This design was run with modified .lib files in place of the original ASAP7 PDK's. Gate delays, capacitances and power were changed (see the excerpt below), so these are not the results of the original ASAP7. The PDK's .lef, .gds and wire RC files are unchanged.

===== config.mk =====
export PLATFORM = asap7
export DESIGN_NAME = dvs_fifo_bus_arbiter
export DESIGN_NICKNAME = d
export VERILOG_FILES = /design/src/rtl/dvs_ravens_pkg.sv /design/src/rtl/rr_priority_select.sv /design/src/rtl/dvs_fifo_bus_arbiter.sv
export SDC_FILE = /design/constraint.sdc
export NUM_CORES = 1
export LEC_CHECK = 0
export BC_NLDM_LIB_FILES = /design/modified/asap7sc7p5t_AO_RVT_FF_nldm_211120.lib /design/modified/asap7sc7p5t_INVBUF_RVT_FF_nldm_220122.lib /design/modified/asap7sc7p5t_OA_RVT_FF_nldm_211120.lib /design/modified/asap7sc7p5t_SIMPLE_RVT_FF_nldm_211120.lib /design/modified/asap7sc7p5t_SEQ_RVT_FF_nldm_220123.lib
export BUFFER_PORTS_ARGS = -buffer_cell BUFx2_ASAP7_75t_R
export CAP_MARGIN = 20
export CORE_MARGIN = 1.2
export CORE_UTILIZATION = 50
export CORNER = BC
export CTS_CLUSTER_DIAMETER = 15
export DETAILED_ROUTE_END_ITERATION = 10
export PLACE_DENSITY = 0.77
export SLEW_MARGIN = 40
export SYNTH_ARGS = -nofsm -noshare
export SYNTH_HDL_FRONTEND = slang
export SYNTH_SLANG_ARGS = --single-unit

===== constraint.sdc =====
# times in ps, capacitances in fF
create_clock -name clk -period 145 [get_ports clk]
set_input_delay 21.75 -clock clk [delete_from_list [all_inputs] [get_ports clk]]
set_output_delay 21.75 -clock clk [all_outputs]
set_load 2 [all_outputs]

===== src/rtl/dvs_ravens_pkg.sv =====
// Shared definitions for the DVS event path.
//
// Contents:
//   EVENT_BITS              width of one AER event word as written into the event FIFO
//   CLK_PERIOD_NS           nominal system clock period
//   DEFAULT_MAX_HOLD_CYCLES default bound on how long one requester may own the FIFO bus
//   arb_state_t             state encoding of the FIFO bus arbiter
package dvs_ravens_pkg;

    localparam int unsigned EVENT_BITS              = 16;
    localparam int unsigned CLK_PERIOD_NS           = 10;
    localparam int unsigned DEFAULT_MAX_HOLD_CYCLES = 64;

    typedef enum logic [1:0] {
        StIdle,
        StGrant,
        StRelease
    } arb_state_t;

endpackage


===== src/rtl/rr_priority_select.sv =====
// Combinational round-robin picker.
//
// Searches the request vector starting at last_idx+1 (modulo NUM_REQ) and returns the first
// asserted requester. Suitable for any shared resource with a rotating priority pointer.
//
// Ports:
//   req            in   NUM_REQ   request vector
//   last_idx       in   IDX_BITS  index of the previous winner (search starts after it)
//   winner_onehot  out  NUM_REQ   one-hot winner, zero when no request
//   winner_idx     out  IDX_BITS  winner index, zero when no request
//   valid          out  1         at least one request present
module rr_priority_select #(
    parameter int unsigned NUM_REQ  = 4,
    parameter int unsigned IDX_BITS = $clog2(NUM_REQ)
) (
    input  logic [NUM_REQ-1:0]  req,
    input  logic [IDX_BITS-1:0] last_idx,
    output logic [NUM_REQ-1:0]  winner_onehot,
    output logic [IDX_BITS-1:0] winner_idx,
    output logic                valid
);

    always_comb begin
        int unsigned cand;
        cand          = 0;
        winner_onehot = '0;
        winner_idx    = '0;
        valid         = 1'b0;
        // Offset NUM_REQ wraps back to last_idx itself, so the previous owner is considered last.
        for (int unsigned off = 1; off <= NUM_REQ; off++) begin
            cand = (32'(last_idx) + off) % NUM_REQ;
            if (!valid && req[cand[IDX_BITS-1:0]]) begin
                valid                               = 1'b1;
                winner_idx                          = cand[IDX_BITS-1:0];
                winner_onehot[cand[IDX_BITS-1:0]]   = 1'b1;
            end
        end
    end

endmodule


===== src/rtl/dvs_fifo_bus_arbiter.sv =====
// Round-robin arbiter sharing the event-FIFO write port among NUM_REQ AER interfaces.
//
// One requester owns the bus at a time; it may write exactly one event per grant and may hold
// the grant for at most MAX_HOLD_CYCLES cycles. Grants are only issued while the FIFO has room.
//
// Ports:
//   clk           in   1                      system clock
//   rst_n         in   1                      asynchronous active-low reset
//   fifo_req      in   NUM_REQ                per-requester bus request
//   fifo_bus_wr   in   NUM_REQ                per-requester write strobe (legal only while granted)
//   fifo_event    in   NUM_REQ x EVENT_BITS   per-requester event word
//   fifo_full     in   1                      downstream FIFO full
//   fifo_grant    out  NUM_REQ                one-hot grant (registered)
//   fifo_wr_en    out  1                      FIFO write enable, single-cycle pulse (registered)
//   fifo_wr_data  out  EVENT_BITS             FIFO write data (registered)
//   owner_idx     out  IDX_BITS               current / last granted requester
//   event_count   out  32                     events written, wraps
//   err_flags     out  3                      sticky: [0] extra write, [1] write w/o grant,
//                                             [2] hold timeout
module dvs_fifo_bus_arbiter
    import dvs_ravens_pkg::*;
#(
    parameter int unsigned NUM_REQ         = 4,
    parameter int unsigned MAX_HOLD_CYCLES = DEFAULT_MAX_HOLD_CYCLES
) (
    input  logic                       clk,
    input  logic                       rst_n,
    input  logic [NUM_REQ-1:0]         fifo_req,
    input  logic [NUM_REQ-1:0]         fifo_bus_wr,
    input  logic [EVENT_BITS-1:0]      fifo_event [NUM_REQ],
    input  logic                       fifo_full,
    output logic [NUM_REQ-1:0]         fifo_grant,
    output logic                       fifo_wr_en,
    output logic [EVENT_BITS-1:0]      fifo_wr_data,
    output logic [$clog2(NUM_REQ)-1:0] owner_idx,
    output logic [31:0]                event_count,
    output logic [2:0]                 err_flags
);

    localparam int unsigned IDX_BITS  = $clog2(NUM_REQ);
    localparam int unsigned HOLD_BITS = $clog2(MAX_HOLD_CYCLES + 1);

    arb_state_t             state_q, state_d;
    logic [NUM_REQ-1:0]     grant_q, grant_d;
    logic [IDX_BITS-1:0]    owner_q, owner_d;
    logic                   wr_en_q, wr_en_d;
    logic [EVENT_BITS-1:0]  wr_data_q, wr_data_d;
    logic [31:0]            count_q, count_d;
    logic [2:0]             err_q, err_d;
    logic [HOLD_BITS-1:0]   hold_q, hold_d;
    logic                   written_q, written_d;

    logic [NUM_REQ-1:0]     pick_onehot;
    logic [IDX_BITS-1:0]    pick_idx;
    logic                   pick_valid;

    rr_priority_select #(
        .NUM_REQ  (NUM_REQ),
        .IDX_BITS (IDX_BITS)
    ) u_rr_select (
        .req           (fifo_req),
        .last_idx      (owner_q),
        .winner_onehot (pick_onehot),
        .winner_idx    (pick_idx),
        .valid         (pick_valid)
    );

    always_comb begin
        state_d   = state_q;
        grant_d   = grant_q;
        owner_d   = owner_q;
        wr_en_d   = 1'b0;
        wr_data_d = wr_data_q;
        count_d   = count_q;
        err_d     = err_q;
        hold_d    = hold_q;
        written_d = written_q;

        // Strobes from any requester not currently seeing its grant are ignored but flagged.
        if (|(fifo_bus_wr & ~grant_q)) begin
            err_d[1] = 1'b1;
        end

        unique case (state_q)
            // RELEASE already has all grants low for its single cycle, so it arbitrates like
            // IDLE; this keeps the gap between back-to-back grants at exactly one cycle.
            StIdle, StRelease: begin
                grant_d   = '0;
                hold_d    = '0;
                written_d = 1'b0;
                state_d   = StIdle;
                if (pick_valid && !fifo_full) begin
                    grant_d = pick_onehot;
                    owner_d = pick_idx;
                    state_d = StGrant;
                end
            end

            StGrant: begin
                hold_d = hold_q + 1'b1;

                if (fifo_bus_wr[owner_q]) begin
                    if (!written_q) begin
                        wr_en_d   = 1'b1;
                        wr_data_d = fifo_event[owner_q];
                        count_d   = count_q + 32'd1;
                        written_d = 1'b1;
                    end else begin
                        err_d[0] = 1'b1;
                    end
                end

                // A voluntary release wins over a timeout landing on the same cycle.
                if (!fifo_req[owner_q]) begin
                    grant_d = '0;
                    state_d = StRelease;
                end else if ((32'(hold_q) + 32'd1) >= MAX_HOLD_CYCLES) begin
                    err_d[2] = 1'b1;
                    grant_d  = '0;
                    state_d  = StRelease;
                end
            end

            default: begin
                grant_d = '0;
                state_d = StIdle;
            end
        endcase
    end

    always_ff @(posedge clk or negedge rst_n) begin
        if (!rst_n) begin
            state_q   <= StIdle;
            grant_q   <= '0;
            owner_q   <= IDX_BITS'(NUM_REQ - 1);
            wr_en_q   <= 1'b0;
            wr_data_q <= '0;
            count_q   <= '0;
            err_q     <= '0;
            hold_q    <= '0;
            written_q <= 1'b0;
        end else begin
            state_q   <= state_d;
            grant_q   <= grant_d;
            owner_q   <= owner_d;
            wr_en_q   <= wr_en_d;
            wr_data_q <= wr_data_d;
            count_q   <= count_d;
            err_q     <= err_d;
            hold_q    <= hold_d;
            written_q <= written_d;
        end
    end

    assign fifo_grant   = grant_q;
    assign fifo_wr_en   = wr_en_q;
    assign fifo_wr_data = wr_data_q;
    assign owner_idx    = owner_q;
    assign event_count  = count_q;
    assign err_flags    = err_q;

endmodule


===== asap7_excerpts/config.mk =====
# Excerpt of asap7/config.mk
# The design's config.mk overrides what is set with ?=.
export DONT_USE_CELLS          = *x1p*_ASAP7* *xp*_ASAP7*
export DONT_USE_CELLS          += SDF* ICG*
export PLACE_DENSITY ?= 0.60
export MIN_ROUTING_LAYER       ?= M2
export MIN_CLK_ROUTING_LAYER   ?= M4
export MAX_ROUTING_LAYER       ?= M7

===== asap7_excerpts/tech.lef =====
# Excerpt of asap7/lef/asap7_tech_1x_201209.lef
LAYER M1
  TYPE ROUTING ;
  DIRECTION VERTICAL ;
  PITCH 0.036 ;
  WIDTH 0.018 ;
END M1
LAYER M2
  TYPE ROUTING ;
  DIRECTION HORIZONTAL ;
  WIDTH 0.018 ;
  PITCH 0.045 0.036 ;
END M2
LAYER M3
  TYPE ROUTING ;
  DIRECTION VERTICAL ;
  PITCH 0.036 ;
  WIDTH 0.018 ;
END M3
LAYER M4
  TYPE ROUTING ;
  DIRECTION HORIZONTAL ;
  PITCH 0.048 ;
  WIDTH 0.024 ;
END M4
LAYER M5
  TYPE ROUTING ;
  DIRECTION VERTICAL ;
  PITCH 0.048 ;
  WIDTH 0.024 ;
END M5
LAYER M6
  TYPE ROUTING ;
  DIRECTION HORIZONTAL ;
  PITCH 0.064 ;
  WIDTH 0.032 ;
END M6
LAYER M7
  TYPE ROUTING ;
  DIRECTION VERTICAL ;
  PITCH 0.064 ;
  WIDTH 0.032 ;
  TYPE ROUTING ;
  DIRECTION VERTICAL ;
END M7
# Excerpt of asap7/lef/asap7sc7p5t_28_R_1x_220121a.lef
SITE asap7sc7p5t
  CLASS CORE ;
  SIZE 0.054 BY 0.270 ;
END asap7sc7p5t

===== asap7_excerpts/setRC.tcl =====
# Excerpt of asap7/setRC.tcl
# kohm/um and fF/um, for estimates until the routed wires are extracted.
set_layer_rc -layer M2 -resistance 4.62311E-02 -capacitance 1.84542E-01
set_layer_rc -layer M3 -resistance 3.63251E-02 -capacitance 1.53955E-01
set_layer_rc -layer M4 -resistance 2.03083E-02 -capacitance 1.89434E-01
set_layer_rc -layer M5 -resistance 1.93005E-02 -capacitance 1.71593E-01
set_layer_rc -layer M6 -resistance 1.18619E-02 -capacitance 1.76146E-01
set_layer_rc -layer M7 -resistance 1.25311E-02 -capacitance 1.47030E-01
set_wire_rc -signal -resistance 3.23151E-02 -capacitance 1.73323E-01
set_wire_rc -clock -resistance 5.13971E-02 -capacitance 1.44549E-01

===== asap7_excerpts/modified/cells.lib =====
/* modified .lib: these are not the original PDK's values */
/* Excerpt of the modified library that the flow read. Cells: for some kinds of gate, the type with
   the most instances after synthesis of run 1. It also covers part of the worst setup path after
   synthesis of run 1. Delay tables are given for some arcs of that path, cut to the rows and
   columns near its slews and loads. Where several tables fit an arc's edges, the slowest sets its
   delay; tables that set no delay on this path are left out. The other tables are samples, cut to
   their first index points. All files have the units and conditions of the first. Everything else
   is left out. */
/* /design/modified/asap7sc7p5t_AO_RVT_FF_nldm_211120.lib (modified) */
library (asap7sc7p5t_AO_RVT_FF_nldm_211120) {
  delay_model : table_lookup;
  capacitive_load_unit (1,ff);
  leakage_power_unit : "1pW";
  time_unit : "1ps";
  voltage_unit : "1V";
  nom_voltage : 0.77;
  lu_table_template (delay_template_7x7_x1) {
    variable_1 : input_net_transition;
    variable_2 : total_output_net_capacitance;
  }
  cell (AO21x1_ASAP7_75t_R) {
    area : 0.08748;
    leakage_power () {
      value : 59.0509;
    }
    pin (Y) {
      direction : output;
      function : "(A1 * A2) + (B)";
      max_capacitance : 46.08;
      timing () {
        related_pin : "A1";
        timing_sense : positive_unate;
        timing_type : combinational;
        cell_rise (delay_template_7x7_x1) {
          index_1 ("5, 10, 20");
          index_2 ("0.72, 1.44");
          values ( \
            "10.2136, 12.0977", \
            "10.9408, 12.8281", \
            "12.1449, 14.0667" \
          );
        }
      }
    }
    pin (A1) {
      direction : input;
      capacitance : 0.657208;
    }
    pin (A2) {
      direction : input;
      capacitance : 0.672223;
    }
    pin (B) {
      direction : input;
      capacitance : 0.672531;
    }
  }
}
/* /design/modified/asap7sc7p5t_INVBUF_RVT_FF_nldm_220122.lib (modified) */
library (asap7sc7p5t_INVBUF_RVT_FF_nldm_211120) {
  lu_table_template (delay_template_7x7_x1) {
    variable_1 : input_net_transition;
    variable_2 : total_output_net_capacitance;
  }
  power_lut_template (power_template_7x7_x1) {
    variable_1 : input_transition_time;
    variable_2 : total_output_net_capacitance;
  }
  cell (BUFx2_ASAP7_75t_R) {
    area : 0.0729;
    leakage_power () {
      value : 103.505;
    }
    pin (Y) {
      direction : output;
      function : "A";
      max_capacitance : 92.16;
      timing () {
        related_pin : "A";
        timing_sense : positive_unate;
        timing_type : combinational;
        cell_rise (delay_template_7x7_x1) {
          index_1 ("5, 10, 20");
          index_2 ("1.44, 2.88, 5.76");
          values ( \
            "7.6998, 9.08748, 11.5481", \
            "8.625, 10.0091, 12.4713", \
            "10.2646, 11.6401, 14.096" \
          );
        }
      }
    }
    pin (A) {
      direction : input;
      capacitance : 0.709762;
    }
  }
  cell (INVx1_ASAP7_75t_R) {
    area : 0.04374;
    leakage_power () {
      value : 38.8133;
    }
    pin (Y) {
      direction : output;
      function : "!A";
      max_capacitance : 46.08;
      timing () {
        related_pin : "A";
        timing_sense : negative_unate;
        timing_type : combinational;
        cell_rise (delay_template_7x7_x1) {
          index_1 ("5, 10, 20");
          index_2 ("0.72, 1.44");
          values ( \
            "2.77995, 3.83699", \
            "3.57106, 4.7371", \
            "4.69062, 6.23948" \
          );
        }
      }
      internal_power () {
        related_pin : "A";
        rise_power (power_template_7x7_x1) {
          index_1 ("5, 10");
          index_2 ("0.72, 1.44, 2.88");
          values ( \
            "0.129575, 0.13345, 0.13663", \
            "0.124758, 0.12709, 0.129451" \
          );
        }
      }
    }
    pin (A) {
      direction : input;
      capacitance : 0.779436;
    }
  }
}
/* /design/modified/asap7sc7p5t_OA_RVT_FF_nldm_211120.lib (modified) */
library (asap7sc7p5t_OA_RVT_FF_nldm_211120) {
  lu_table_template (delay_template_7x7_x1) {
    variable_1 : input_net_transition;
    variable_2 : total_output_net_capacitance;
  }
  power_lut_template (power_template_7x7_x1) {
    variable_1 : input_transition_time;
    variable_2 : total_output_net_capacitance;
  }
  cell (OA211x2_ASAP7_75t_R) {
    area : 0.11664;
    leakage_power () {
      value : 65.922;
    }
    pin (Y) {
      direction : output;
      function : "(A1 * B * C) + (A2 * B * C)";
      max_capacitance : 92.16;
      timing () {
        related_pin : "A1";
        timing_sense : positive_unate;
        timing_type : combinational;
        cell_rise (delay_template_7x7_x1) {
          index_1 ("5, 10, 20");
          index_2 ("1.44, 2.88, 5.76");
          values ( \
            "13.5513, 15.5704, 18.9053", \
            "14.5451, 16.4972, 19.8482", \
            "16.4585, 18.458, 21.7963" \
          );
        }
      }
      internal_power () {
        related_pin : "C";
        when : "(!A1 * A2 * B)";
        rise_power (power_template_7x7_x1) {
          index_1 ("5, 10");
          index_2 ("1.44, 2.88");
          values ( \
            "0.188659, 0.193591", \
            "0.18691, 0.191675" \
          );
        }
      }
    }
    pin (A1) {
      direction : input;
      capacitance : 0.492461;
    }
    pin (A2) {
      direction : input;
      capacitance : 0.519081;
    }
    pin (B) {
      direction : input;
      capacitance : 0.397685;
    }
    pin (C) {
      direction : input;
      capacitance : 0.407008;
    }
  }
}
/* /design/modified/asap7sc7p5t_SIMPLE_RVT_FF_nldm_211120.lib (modified) */
library (asap7sc7p5t_SIMPLE_RVT_FF_nldm_250407) {
  lu_table_template (delay_template_7x7) {
    variable_1 : input_net_transition;
    variable_2 : total_output_net_capacitance;
  }
  cell (AND3x1_ASAP7_75t_R) {
    area : 0.08748;
    cell_leakage_power : 45.1376;
    leakage_power () {
      value : 45.1376;
    }
    pin (Y) {
      direction : output;
      function : "(A * B * C)";
      max_capacitance : 46.08;
      timing () {
        related_pin : "A";
        timing_sense : positive_unate;
        timing_type : combinational;
        cell_rise (delay_template_7x7) {
          index_1 ("5, 10, 20");
          index_2 ("0.72, 1.44");
          values ( \
            "8.17754, 9.5066", \
            "8.82948, 10.1511", \
            "10.1218, 11.4504" \
          );
        }
      }
    }
    pin (A) {
      direction : input;
      capacitance : 0.718654;
    }
    pin (B) {
      direction : input;
      capacitance : 0.673692;
    }
    pin (C) {
      direction : input;
      capacitance : 0.709959;
    }
  }
  cell (NAND2x1_ASAP7_75t_R) {
    area : 0.08748;
    cell_leakage_power : 45.2741;
    leakage_power () {
      value : 45.2741;
    }
    pin (Y) {
      direction : output;
      function : "(!A) + (!B)";
      max_capacitance : 46.08;
      timing () {
        related_pin : "A";
        timing_sense : negative_unate;
        timing_type : combinational;
        cell_rise (delay_template_7x7) {
          index_1 ("5, 10");
          index_2 ("0.72, 1.44");
          values ( \
            "5.81621, 7.3179", \
            "7.04549, 8.55615" \
          );
        }
      }
    }
    pin (A) {
      direction : input;
      capacitance : 1.07898;
    }
    pin (B) {
      direction : input;
      capacitance : 1.08055;
    }
  }
  cell (NOR2x1_ASAP7_75t_R) {
    area : 0.08748;
    cell_leakage_power : 40.3682;
    leakage_power () {
      value : 40.3682;
    }
    pin (Y) {
      direction : output;
      function : "(!A * !B)";
      max_capacitance : 46.08;
      timing () {
        related_pin : "A";
        timing_sense : negative_unate;
        timing_type : combinational;
        cell_rise (delay_template_7x7) {
          index_1 ("5, 10, 20");
          index_2 ("0.72, 1.44, 2.88");
          values ( \
            "5.35426, 6.84497, 9.76061", \
            "6.316, 7.85429, 10.7845", \
            "7.55503, 9.38909, 12.645" \
          );
        }
      }
    }
    pin (A) {
      direction : input;
      capacitance : 0.947813;
    }
    pin (B) {
      direction : input;
      capacitance : 0.960645;
    }
  }
  cell (OR3x1_ASAP7_75t_R) {
    area : 0.08748;
    cell_leakage_power : 66.2541;
    leakage_power () {
      value : 66.2541;
    }
    pin (Y) {
      direction : output;
      function : "(A) + (B) + (C)";
      max_capacitance : 46.08;
    }
    pin (A) {
      direction : input;
      capacitance : 0.627547;
    }
    pin (B) {
      direction : input;
      capacitance : 0.58866;
    }
    pin (C) {
      direction : input;
      capacitance : 0.620417;
    }
  }
  cell (OR4x1_ASAP7_75t_R) {
    area : 0.10206;
    pin (Y) {
      direction : output;
      function : "(A) + (B) + (C) + (D)";
      max_capacitance : 46.08;
      timing () {
        related_pin : "A";
        timing_sense : positive_unate;
        timing_type : combinational;
        cell_fall (delay_template_7x7) {
          index_1 ("5, 10, 20, 40");
          index_2 ("1.44, 2.88");
          values ( \
            "12.7788, 15.2277", \
            "13.3265, 15.7698", \
            "14.7257, 17.1665", \
            "17.3144, 19.7992" \
          );
        }
      }
      timing () {
        related_pin : "D";
        timing_sense : positive_unate;
        timing_type : combinational;
        cell_fall (delay_template_7x7) {
          index_1 ("10, 20");
          index_2 ("1.44, 2.88");
          values ( \
            "15.157, 17.602", \
            "15.9443, 18.3892" \
          );
        }
      }
    }
    pin (A) {
      direction : input;
      capacitance : 0.630653;
    }
    pin (B) {
      direction : input;
      capacitance : 0.589099;
    }
    pin (C) {
      direction : input;
      capacitance : 0.587841;
    }
    pin (D) {
      direction : input;
      capacitance : 0.605225;
    }
  }
  cell (OR5x1_ASAP7_75t_R) {
    area : 0.11664;
    pin (Y) {
      direction : output;
      function : "(A) + (B) + (C) + (D) + (E)";
      max_capacitance : 46.08;
      timing () {
        related_pin : "E";
        timing_sense : positive_unate;
        timing_type : combinational;
        cell_fall (delay_template_7x7) {
          index_1 ("5, 10");
          index_2 ("1.44, 2.88, 5.76");
          values ( \
            "18.0354, 20.7142, 25.1347", \
            "18.4658, 21.1503, 25.5674" \
          );
        }
      }
    }
    pin (A) {
      direction : input;
      capacitance : 0.544646;
    }
    pin (B) {
      direction : input;
      capacitance : 0.501579;
    }
    pin (C) {
      direction : input;
      capacitance : 0.499655;
    }
    pin (D) {
      direction : input;
      capacitance : 0.500045;
    }
    pin (E) {
      direction : input;
      capacitance : 0.539183;
    }
  }
  cell (TIEHIx1_ASAP7_75t_R) {
    area : 0.04374;
    cell_leakage_power : 0.518908;
    leakage_power () {
      value : 0.518908;
    }
    pin (H) {
      direction : output;
      function : "1";
    }
  }
  cell (XNOR2x1_ASAP7_75t_R) {
    area : 0.17496;
    cell_leakage_power : 91.4289;
    leakage_power () {
      value : 91.4289;
    }
    pin (Y) {
      direction : output;
      function : "(A * B) + (!A * !B)";
      max_capacitance : 46.08;
      timing () {
        related_pin : "B";
        timing_sense : positive_unate;
        timing_type : combinational;
        when : "A";
        cell_fall (delay_template_7x7) {
          index_1 ("5, 10");
          index_2 ("0.72, 1.44");
          values ( \
            "11.1346, 12.6507", \
            "12.5949, 14.1032" \
          );
        }
      }
    }
    pin (A) {
      direction : input;
      capacitance : 1.74847;
    }
    pin (B) {
      direction : input;
      capacitance : 1.76721;
    }
  }
}
/* /design/modified/asap7sc7p5t_SEQ_RVT_FF_nldm_220123.lib (modified) */
library (asap7sc7p5t_SEQ_RVT_FF_nldm_220123) {
  lu_table_template (delay_template_7x7) {
    variable_1 : input_net_transition;
    variable_2 : total_output_net_capacitance;
  }
  power_lut_template (passive_power_template_7x1) {
    variable_1 : input_transition_time;
  }
  cell (DFFASRHQNx1_ASAP7_75t_R) {
    area : 0.37908;
    leakage_power () {
      value : 158.257;
    }
    pin (QN) {
      direction : output;
      function : "IQN";
      max_capacitance : 46.08;
      timing () {
        related_pin : "CLK";
        timing_sense : non_unate;
        timing_type : rising_edge;
        cell_fall (delay_template_7x7) {
          index_1 ("5, 10, 20");
          index_2 ("2.88, 5.76");
          values ( \
            "22.9107, 27.6311", \
            "23.6643, 28.3832", \
            "25.0386, 29.7577" \
          );
        }
      }
    }
    pin (CLK) {
      direction : input;
      capacitance : 0.442774;
      internal_power () {
        when : "(!D * !RESETN * !SETN * !QN)";
        rise_power (passive_power_template_7x1) {
          index_1 ("5, 10, 20");
          values ( \
            "0.38802, 0.382406, 0.376968" \
          );
        }
      }
    }
    pin (D) {
      direction : input;
      capacitance : 0.548618;
    }
    pin (RESETN) {
      direction : input;
      capacitance : 0.70656;
    }
    pin (SETN) {
      direction : input;
      capacitance : 1.02472;
    }
    ff (IQN,IQNN) {
      clear : "!SETN";
      clocked_on : "CLK";
      next_state : "!D";
      preset : "!RESETN";
    }
  }
}

(results with the modified .lib)
Word level (Yosys, flattened, before mapping)
Index checks and enable logic that the tools add are counted.
{"block": "classes", "n_addsub": 7, "magnitude_cmp": 11, "n_eq_ne": 4, "mux": 49, "bitwise": 7, "n_reduce_logical": 21}
{"operator": "$add A32 B1 Y32 const B", "count": 1}
{"operator": "$bmux W16 S2", "count": 1}
{"operator": "$mux W16", "count": 2}
{"operator": "$mux W4", "count": 7}
{"operator": "$mux W1", "count": 19}
{"operator": "$lt A2 B3 Y1 const B", "count": 5}
{"operator": "$pmux W7 S2", "count": 1}
{"operator": "$bmux W1 S2", "count": 6}
{"operator": "$mux W2", "count": 6}
{"operator": "$or A4 B4 Y4", "count": 3}
{"operator": "$reduce_and A3 Y1", "count": 3}
{"operator": "$add A7 B1 Y8 const B", "count": 1}
{"operator": "$demux W1 S2", "count": 4}
{"operator": "$ge A2 B1 Y1 const B", "count": 4}
{"operator": "$ge A8 B7 Y1 const B", "count": 1}
{"operator": "$logic_and A1 B1 Y1", "count": 8}
{"operator": "$pmux W4 S2", "count": 1}
{"operator": "$add A7 B1 Y7 const B", "count": 1}
{"operator": "$add A2 B1 Y2 const B", "count": 2}
{"operator": "$add A2 B2 Y2 const B", "count": 2}
{"operator": "$and A4 B4 Y4", "count": 1}
{"operator": "$logic_not A1 Y1", "count": 4}
{"operator": "$not A4 Y4", "count": 1}
{"operator": "$pmux W2 S2", "count": 1}
{"operator": "other kinds (13)", "count": 14}
{"block": "totals", "register_bits": 68, "input_bits": 75, "output_inout_bits": 58, "elab_cells": 110}

Longest topological paths before layout
Gate-level depths: netlist of run 1.
{"block": "depth", "ltp_word": 16, "mapped_depth": 8, "mapped_depth_nobuf": 5}

Cells and area by module
Synthesis of run 1 repeated with hierarchy kept, for this count alone.
{"block": "unflattened", "cells_unflattened": 461, "area_unflattened_um2": 61.528}
{"mod": "dvs_fifo_bus_arbiter", "n_inst": 1, "cells_each": 429, "area_per_inst_um2": 58.407, "seq_area_each_um2": 25.777}
{"mod": "rr_priority_select", "n_inst": 1, "cells_each": 32, "area_per_inst_um2": 3.120, "seq_area_each_um2": 0.000}

Worst setup path before layout of run 1
Ideal clock, no wire load.
{"block": "synth_path", "path_type": "reg-to-reg", "start": "register count_q[6], in the netlist event_count[6]", "end": "register count_q[18], in the netlist event_count[18]", "setup_ps": 2.7, "arrival_time_ps": 111.4, "required_time_ps": 142.3, "setup_slack_ps": 30.9, "path_stages_with_launch": 6, "n_path_buf": 0, "period_less_slack_ps": 114.1, "cell_sequence": "DFFASRHQNx1 > OR4x1 > OR5x1 > OR4x1 > OR5x1 > XNOR2x1"}
{"block": "synth_between", "elab_chain_cells": 1}
{"item": "start: declaration", "line_no": "dvs_fifo_bus_arbiter.sv:48", "source": "logic [31:0] count_q, count_d;"}
{"item": "start signal: assignment", "line_no": "dvs_fifo_bus_arbiter.sv:148", "source": "count_q <= count_d;"}
{"item": "$add A32 B1 Y32", "line_no": "dvs_fifo_bus_arbiter.sv:106", "source": "count_d = count_q + 32'd1;"}
Every way passes these cells.
A chain may end at the register's enable or synchronous reset.

Worst setup path after layout of run 1
{"block": "layout_path", "start": "register owner_q[0], in the netlist owner_idx[0]", "end": "register wr_data_q[3], in the netlist fifo_wr_data[3]"}
{"block": "layout_between", "elab_chain_cells": 4, "elab_cells_between_ends": 7, "cone_classes": "5 x mux; 1 x bitwise; 1 x reduce/logical"}
{"item": "start: declaration", "line_no": "dvs_fifo_bus_arbiter.sv:45", "source": "logic [IDX_BITS-1:0] owner_q, owner_d;"}
{"item": "start signal: assignment", "line_no": "dvs_fifo_bus_arbiter.sv:135", "source": "owner_q <= IDX_BITS'(NUM_REQ - 1);"}
{"item": "start signal: assignment", "line_no": "dvs_fifo_bus_arbiter.sv:145", "source": "owner_q <= owner_d;"}
{"item": "$not A2 Y3 (implied by the code)", "line_no": "dvs_fifo_bus_arbiter.sv:105", "source": "wr_data_d = fifo_event[owner_q];"}
{"item": "$bmux W16 S2", "line_no": "dvs_fifo_bus_arbiter.sv:105"}
{"item": "$mux W16 (implied by the code) (2 in a row)", "line_no": "dvs_fifo_bus_arbiter.sv:105"}
{"item": "end signal: assignment", "line_no": "dvs_fifo_bus_arbiter.sv:147", "source": "wr_data_q <= wr_data_d;"}
{"item": "end: declaration", "line_no": "dvs_fifo_bus_arbiter.sv:47", "source": "logic [EVENT_BITS-1:0] wr_data_q, wr_data_d;"}
Parallel ways exist; a longest one is shown, timed or not. The select of a mux whose other input is x is not followed.

Use of the excerpt's cells after synthesis of run 1
{"cell_type": "INVx1", "count": 96, "area_um2": 4.199}
{"cell_type": "DFFASRHQNx1", "count": 68, "area_um2": 25.777}
{"cell_type": "NAND2x1", "count": 43, "area_um2": 3.762}
{"cell_type": "OR3x1", "count": 35, "area_um2": 3.062}
{"cell_type": "OA211x2", "count": 34, "area_um2": 3.966}
{"cell_type": "OR4x1", "count": 20, "area_um2": 2.041}
{"cell_type": "BUFx2", "count": 18, "area_um2": 1.312}
{"cell_type": "AND3x1", "count": 17, "area_um2": 1.487}
{"cell_type": "XNOR2x1", "count": 15, "area_um2": 2.624}
{"cell_type": "AO21x1", "count": 12, "area_um2": 1.050}
{"cell_type": "NOR2x1", "count": 11, "area_um2": 0.962}
{"cell_type": "OR5x1", "count": 10, "area_um2": 1.166}
{"cell_type": "TIEHIx1", "count": 1, "area_um2": 0.044}
{"cell_type": "types not in the excerpt (19)", "count": 91, "area_um2": 10.556}
{"cell_type": "total", "count": 471, "area_um2": 62.009}

Cell delays on the worst setup path before layout of run 1
Ideal clock, no wire load.
{"block": "synth_launch", "path_type": "reg-to-reg", "launch_clk_at_ps": 0.0}
{"cell_type": "DFFASRHQNx1", "pins": "CLK to QN", "edge_in_out": "rise to fall", "input_transition_ps": 0.0, "fanout": 6, "load_fF": 4.46, "arc_delay_ps": 24.8}
{"cell_type": "OR4x1", "pins": "A to Y", "edge_in_out": "fall to fall", "input_transition_ps": 16.8, "fanout": 4, "load_fF": 2.30, "arc_delay_ps": 15.7}
{"cell_type": "OR5x1", "pins": "E to Y", "edge_in_out": "fall to fall", "input_transition_ps": 9.3, "fanout": 6, "load_fF": 4.07, "arc_delay_ps": 22.9}
{"cell_type": "OR4x1", "pins": "D to Y", "edge_in_out": "fall to fall", "input_transition_ps": 14.7, "fanout": 4, "load_fF": 2.37, "arc_delay_ps": 17.1}
{"cell_type": "OR5x1", "pins": "E to Y", "edge_in_out": "fall to fall", "input_transition_ps": 9.5, "fanout": 1, "load_fF": 1.77, "arc_delay_ps": 19.0}
{"cell_type": "XNOR2x1", "pins": "B to Y", "edge_in_out": "fall to fall", "input_transition_ps": 8.8, "fanout": 1, "load_fF": 0.55, "arc_delay_ps": 11.9}
{"block": "synth_path_end", "arrival_time_ps": 111.4, "required_time_ps": 142.3, "setup_slack_ps": 30.9}

(results with the modified .lib)
==> impl_metrics.env, run 1 <==
export IMPL_startpoint_type="flip-flop"
export IMPL_slew_violations=0
export IMPL_ys_async_sr_fraction_pct=100
export IMPL_die_w_um=13.5
export IMPL_drt_first_iter_violations=112
export IMPL_area_growth_pct=25.5
export IMPL_start_util_pct=51.9
export IMPL_gp_congestion=0.571
export IMPL_grt_use_total_pct=9.28
export IMPL_nets=742
export IMPL_finalSetupViolations=0
export IMPL_postRouteAntennaNets=0
export IMPL_grt_ovfl_total=0
export IMPL_leakage_nw=34.4
export IMPL_postCtsHoldBufs=0
export IMPL_hold_viol=0
export IMPL_avgSynthCellArea_um2=0.132
export IMPL_reg2regPathDepth=6
export IMPL_core_area_um2=120
export IMPL_diodes=0
export IMPL_grt_pass1_wl_um=2200
export IMPL_drv_cap=0
export IMPL_cts_max_level=3
export IMPL_die_area_um2=183
export IMPL_core_rowCount=40
export IMPL_stdcell_area_um2=77.8
export IMPL_grt_max_degree=61
export IMPL_netlist_area_um2=62.0
export IMPL_ir_drop_v=0.0207
export IMPL_drc=0
export IMPL_hold_class="input pin to async pin"
export IMPL_fin_worst_skew_ps=2.07
export IMPL_placed_area_um2=76.0
export IMPL_finalCritPeriodShare_pct=88.5
export IMPL_wl_per_cell_um=1.83
export IMPL_crit_arrival_ps=148
export IMPL_clock_sinks=68
export IMPL_io_buffer_count=132
export IMPL_synth_seq_cells=68
export IMPL_fin_crit_ps=128
export IMPL_rr_startpoint="owner_idx[0]"
export IMPL_r2r_end="fifo_wr_data[3]"
export IMPL_final_cell_mix="132 x BUFx2, 96 x INVx1, 68 x DFFASRHQNx1, 68 x TIEHIx1, 43 x NAND2x1"
export IMPL_vias=4931
export IMPL_holdWs_ps=9.67
export IMPL_grt_pass1_vias=4839
export IMPL_rsz0062_at_grt="false"
export IMPL_syn_inst=471
export IMPL_cp_max_fo=41
export IMPL_vias_per_cell=6.57
export IMPL_status="complete, no violations"
export IMPL_synth_yosys_seq_area_share_pct=41.6
export IMPL_ys_top_cells_by_area="DFFASRHQNx1 42%, INVx1 6.8%, OA211x2 6.4%"
export IMPL_final_common_cell="BUFx2"
export IMPL_end_kind="flip-flop"
export IMPL_relSlewSlack_pct=72.1
export IMPL_path_class="flip-flop to flip-flop"
export IMPL_numCtsBuffers=9
export IMPL_synth_main_ff_cell="DFFASRHQNx1"
export IMPL_io_pins=133
export IMPL_fmax_ghz=7.79
export IMPL_drive_above_1_share_pct=35.0
export IMPL_cellPowerDensity_nw_per_um2=39800
export IMPL_synth_warnings=1
export IMPL_synth_area_leader_cell="DFFASRHQNx1"
export IMPL_synth_cell_types=32
export IMPL_crit_end="fifo_wr_data[3]"
export IMPL_synth_top_area_share_pct=41.6
export IMPL_routed_wl_um=1380
export IMPL_post_cts_resize_count=0
export IMPL_clockBufferDepth=2
export IMPL_firstDrtPassIters=3
export IMPL_cts_tree="built"
export IMPL_worst_pin_slew_ps=89.3
export IMPL_worstPathRequired_ps=165
export IMPL_setup_tns_ps=0
export IMPL_r2r_setup_slack_ps=17
export IMPL_cts_post_setup_buffers_inserted=0
export IMPL_clk_pin_slew_worst_paths_ps=9
export IMPL_fp_dieH_um=13.5
export IMPL_critPathLaunch="owner_idx[0]"
export IMPL_root_buffer="BUFx4"
export IMPL_dpl_hpwl_um=1080
export IMPL_insertion_delay_ps=28
[area by class of cell]
type / instances / area, µm²
clock inverters: 1 / 0.0729
flip-flops and latches: 68 / 25.8
clock buffers: 14 / 1.74
tie cells: 68 / 2.97
repair buffers: 142 / 10.6
inverters: 98 / 4.32
well taps: 80 / 2.33
multi-input cells: 280 / 30.0
fillers: 662 / 41.7
[how the worst min path moves through the flow]
stage,cells past startpoint,slack (ps),end,from
floorplan,0,9,owner_idx[0],rst_n
global placement,1,19,fifo_wr_data[3],fifo_wr_data[3]
detailed placement,1,19,err_flags[2],err_flags[2]
CTS,1,8,fifo_wr_en,rst_n
global route,1,9,fifo_wr_en,rst_n
finish,1,10,fifo_wr_en,rst_n
[cells in the mapped netlist, drive strengths merged (2+ instances only)]
cell type,instances
OR5,10
AO32,4
BUF,24
NAND2,43
NAND3,2
AOI21,3
AO21,12
INV,98
AND2,12
OR4,20
AND4,6
OA211,34
OAI21,21
OR3,35
OA21,7
AO22,2
NOR2,11
XOR2,2
OR2,7
DFFASRHQN,68
AND3,17
XNOR2,27
[through the flow]
step	util (%)	instances	setup WS [ps]	power, mW
after floorplan	-	538	30.9	2.28
after global placement	63.6	736	22.0	2.56
after CTS	65.1	751	18.6	3.11
after global routing	65.1	751	14.7	3.21
after detailed placement	63.6	736	20.0	2.58
final	65.1	751	16.6	3.10
[layer usage]
| metal | wire, µm | vias up | global-route usage, % | share of wire (%) |
|---|---|---|---|---|
| M1 | - | 1873 | - | - |
| M2 | 442 | 2625 | 18.9 | 32 |
| M3 | 672 | 341 | 18.1 | 49 |
| M4 | 146 | 92 | 3.15 | 11 |
| M5 | 115 | 0 | 5.78 | 8.4 |
| M6 | 0 | 0 | 0 | 0 |
| M7 | 0 | - | 0 | 0 |
[worst max-delay path: stages (launching register included)]
cell and delay (ps):
DFFASRHQNx1 28, AND2x2 10, AO21x1 15, AOI22x1 12, BUFx6f 10, INVx2 19, OAI21x1 9
[power by group]
group / total (mW) / switching (mW) / leakage (nW) / internal (mW)
registers: 1.09 / 0.149 / 6.30 / 0.936
clock network: 0.530 / 0.238 / 1.75 / 0.292
logic: 1.48 / 0.838 / 26.4 / 0.643
[registers in the layout, summed over array words and instances, names as in the netlist]
register / cells
fifo_grant: 4
event_count: 32
err_flags: 3
state_q: 2
fifo_wr_en: 1
hold_q: 7
owner_idx: 2
written_q: 1
fifo_wr_data: 16
[logic make-up (layout without fill, tap and decap cells)]
group,count (synthesis),after routing,synth area share (%)
AOI/OAI and AO/OA,87,87,16.0
and+or+nand+nor,164,164,24.6
buffers and inverters,122,255,9.97
DFF,68,68,41.6
other,1,68,0.0705
xor gates and xnor gates,29,29,7.85
Note: power is estimated with default switching activity, not from simulation.
==> run 2: changes to the inputs <==
--- a/config.mk
+++ b/config.mk
@@ -13,6 +13,7 @@
 export CORNER = BC
 export CTS_CLUSTER_DIAMETER = 15
 export DETAILED_ROUTE_END_ITERATION = 10
+export GPL_TIMING_DRIVEN = 0
 export PLACE_DENSITY = 0.77
 export SLEW_MARGIN = 40
 export SYNTH_ARGS = -nofsm -noshare
(results with the modified .lib)
==> run 2 against run 1 <==
Combinational power up 7%. Clock-buffer cell count unchanged. Maximum frequency is 0.69% higher. Register-to-register slack about the same. Critical path type unchanged. Hold slack gained 1.4 ps. First-iteration DRC count up 7.1%. Worst setup slack gained 0.88 ps. Critical path depth grew 2. Wire length up 3.5%.
==> impl_metrics.env, run 2 (same netlist as run 1, synthesis figures left out) <==
export IMPL_status="complete, no violations"
export IMPL_worstHoldStart="fifo_bus_wr[1]"
export IMPL_leakage_nw=35.0
export IMPL_cp_common_cell="BUFx3"
export IMPL_postCtsHoldBufs=0
export IMPL_wl_m2_um=472
export IMPL_rr_startpoint="owner_idx[0]"
export IMPL_clock_sinks=68
export IMPL_die_area_um2=183
export IMPL_finalSetupViolations=0
export IMPL_grt_pass1_wl_um=2250
export IMPL_cpMaxStageDelayCell="DFFASRHQNx1"
export IMPL_finalCritPeriodShare_pct=87.9
export IMPL_core_area_um2=120
export IMPL_ir_drop_v=0.0260
export IMPL_hold_class="input pin to flip-flop"
export IMPL_critPathLaunch="owner_idx[0]"
export IMPL_clockBufferDepth=2
export IMPL_grt_pass1_vias=4825
export IMPL_cp_max_fo=10
export IMPL_cpPeakStageDelay_ps=20
export IMPL_rsz0062_at_grt="false"
export IMPL_fin_crit_ps=128
export IMPL_dpl_hpwl_um=1130
export IMPL_vias=5027
export IMPL_path_delay_family="buffers and inverters"
export IMPL_post_cts_resize_count=0
export IMPL_diodes=0
export IMPL_wl_per_cell_um=1.87
export IMPL_final_util_pct=65.6
export IMPL_setup_tns_ps=0
export IMPL_io_pins=133
export IMPL_cp_num_buf_inv=4
export IMPL_insertion_delay_ps=28
export IMPL_clk_pin_slew_worst_paths_ps=10
export IMPL_cellPowerDensity_nw_per_um2=40000
export IMPL_gp_congestion=0.592
export IMPL_core_rowCount=40
export IMPL_nets=755
export IMPL_root_buffer="BUFx4"
export IMPL_end_kind="flip-flop"
export IMPL_grt_use_total_pct=9.52
export IMPL_cts_tree="built"
export IMPL_firstDrtPassIters=3
export IMPL_die_w_um=13.5
export IMPL_drt_first_iter_violations=120
export IMPL_setup_ws_ps=17.5
export IMPL_largest_reg_flops=32
export IMPL_worstPathRequired_ps=164
export IMPL_path_class="flip-flop to flip-flop"
export IMPL_cts_max_level=3
export IMPL_numCtsBuffers=9
export IMPL_drive_above_1_share_pct=36.2
export IMPL_area_growth_pct=26.5
export IMPL_route_m4_wl_um=164
export IMPL_hold_viol=0
export IMPL_io_buffer_count=131
export IMPL_startpoint_type="flip-flop"
export IMPL_slew_violations=0
export IMPL_crit_chain="BUFx4f, AND2x2, AO21x1, AOI22x1, BUFx3, INVx2, BUFx3, OAI21x1"
export IMPL_final_common_cell="BUFx2"
export IMPL_drv_cap=0
export IMPL_postRouteAntennaNets=0
export IMPL_cts_post_setup_buffers_inserted=0
export IMPL_drc=0
export IMPL_wl_m3_um=674
export IMPL_worst_pin_slew_ps=155
export IMPL_holdWs_ps=11.1
export IMPL_grt_max_degree=69
export IMPL_fmax_ghz=7.84
export IMPL_relSlewSlack_pct=51.4
export IMPL_fin_worst_skew_ps=2.09
export IMPL_vias_per_cell=6.59
export IMPL_fp_dieH_um=13.5
export IMPL_final_cell_mix="149 x BUFx2, 96 x INVx1, 68 x DFFASRHQNx1, 68 x TIEHIx1, 43 x NAND2x1"
export IMPL_start_util_pct=51.9
export IMPL_routed_wl_um=1430
export IMPL_pre_cts_slack_ps=19.5
export IMPL_grt_ovfl_total=0
export IMPL_crit_arrival_ps=147
==> run 2: cell types whose count changed in the layout (fill, tap and decap cells not counted), sizes merged <==
cell,previous run,this run
BUF,156,169
INV,99,98
==> run 2: report_power, final <==
group	internal (mW)	switching (mW)	leakage (nW)
Combinational	0.687	0.889	27.1
Clock	0.267	0.220	1.55
Sequential	0.938	0.140	6.30
==> run 2: layout make-up <==
class                      instances  area, µm²
inverter                          98       4.32
multi-input combinational        280       30.0
tie                               68       2.97
timing repair buffer             131       9.55
clock buffer                      14       1.62
sequential                        68       25.8
buffer                            24       1.87
tap                               80       2.33
fill                             695       41.1
==> run 2: routing by layer <==
| layer | global-route usage [%] | vias to the layer above | part of all wire, % |
|---|---|---|---|
| M4 | 2.91 | 99 | 12 |
| M7 | 0 | - | 0 |
| M3 | 18.3 | 383 | 47 |
| M1 | - | 1899 | - |
| M6 | 0 | 0 | 0 |
| M2 | 20.4 | 2646 | 33 |
| M5 | 5.60 | 0 | 7.9 |
==> run 2: path summary, 6_finish.rpt <==
kind,end,slack (ps),cells past startpoint
worst max-delay path,fifo_wr_data[12],17,8
worst min-delay path,err_flags[1],11,3
worst max register to register,fifo_wr_data[12],17,8
max in group asynchronous,owner_idx[0],76,1
worst min register to register,err_flags[2],19,1
min in group asynchronous,event_count[0],14,1
==> run 2: worst reg2reg max path, delay by kind of cell (launching register included) <==
family / cells / stage delay [ps]
AO/OA/AOI/OAI: 3 / 41
flip-flops: 1 / 20
AND/OR/NAND/NOR: 1 / 10
buffers and inverters: 4 / 48
==> run 2: stage by stage <==
stage,area [µm²],instances,power [mW]
4_1_cts,78.4,763,3.15
3_5_place_dp,76.8,749,2.67
3_3_place_gp,76.8,749,2.65
2_1_floorplan,64.9,538,2.28
6_report,78.4,763,3.14
5_1_grt,78.4,763,3.26
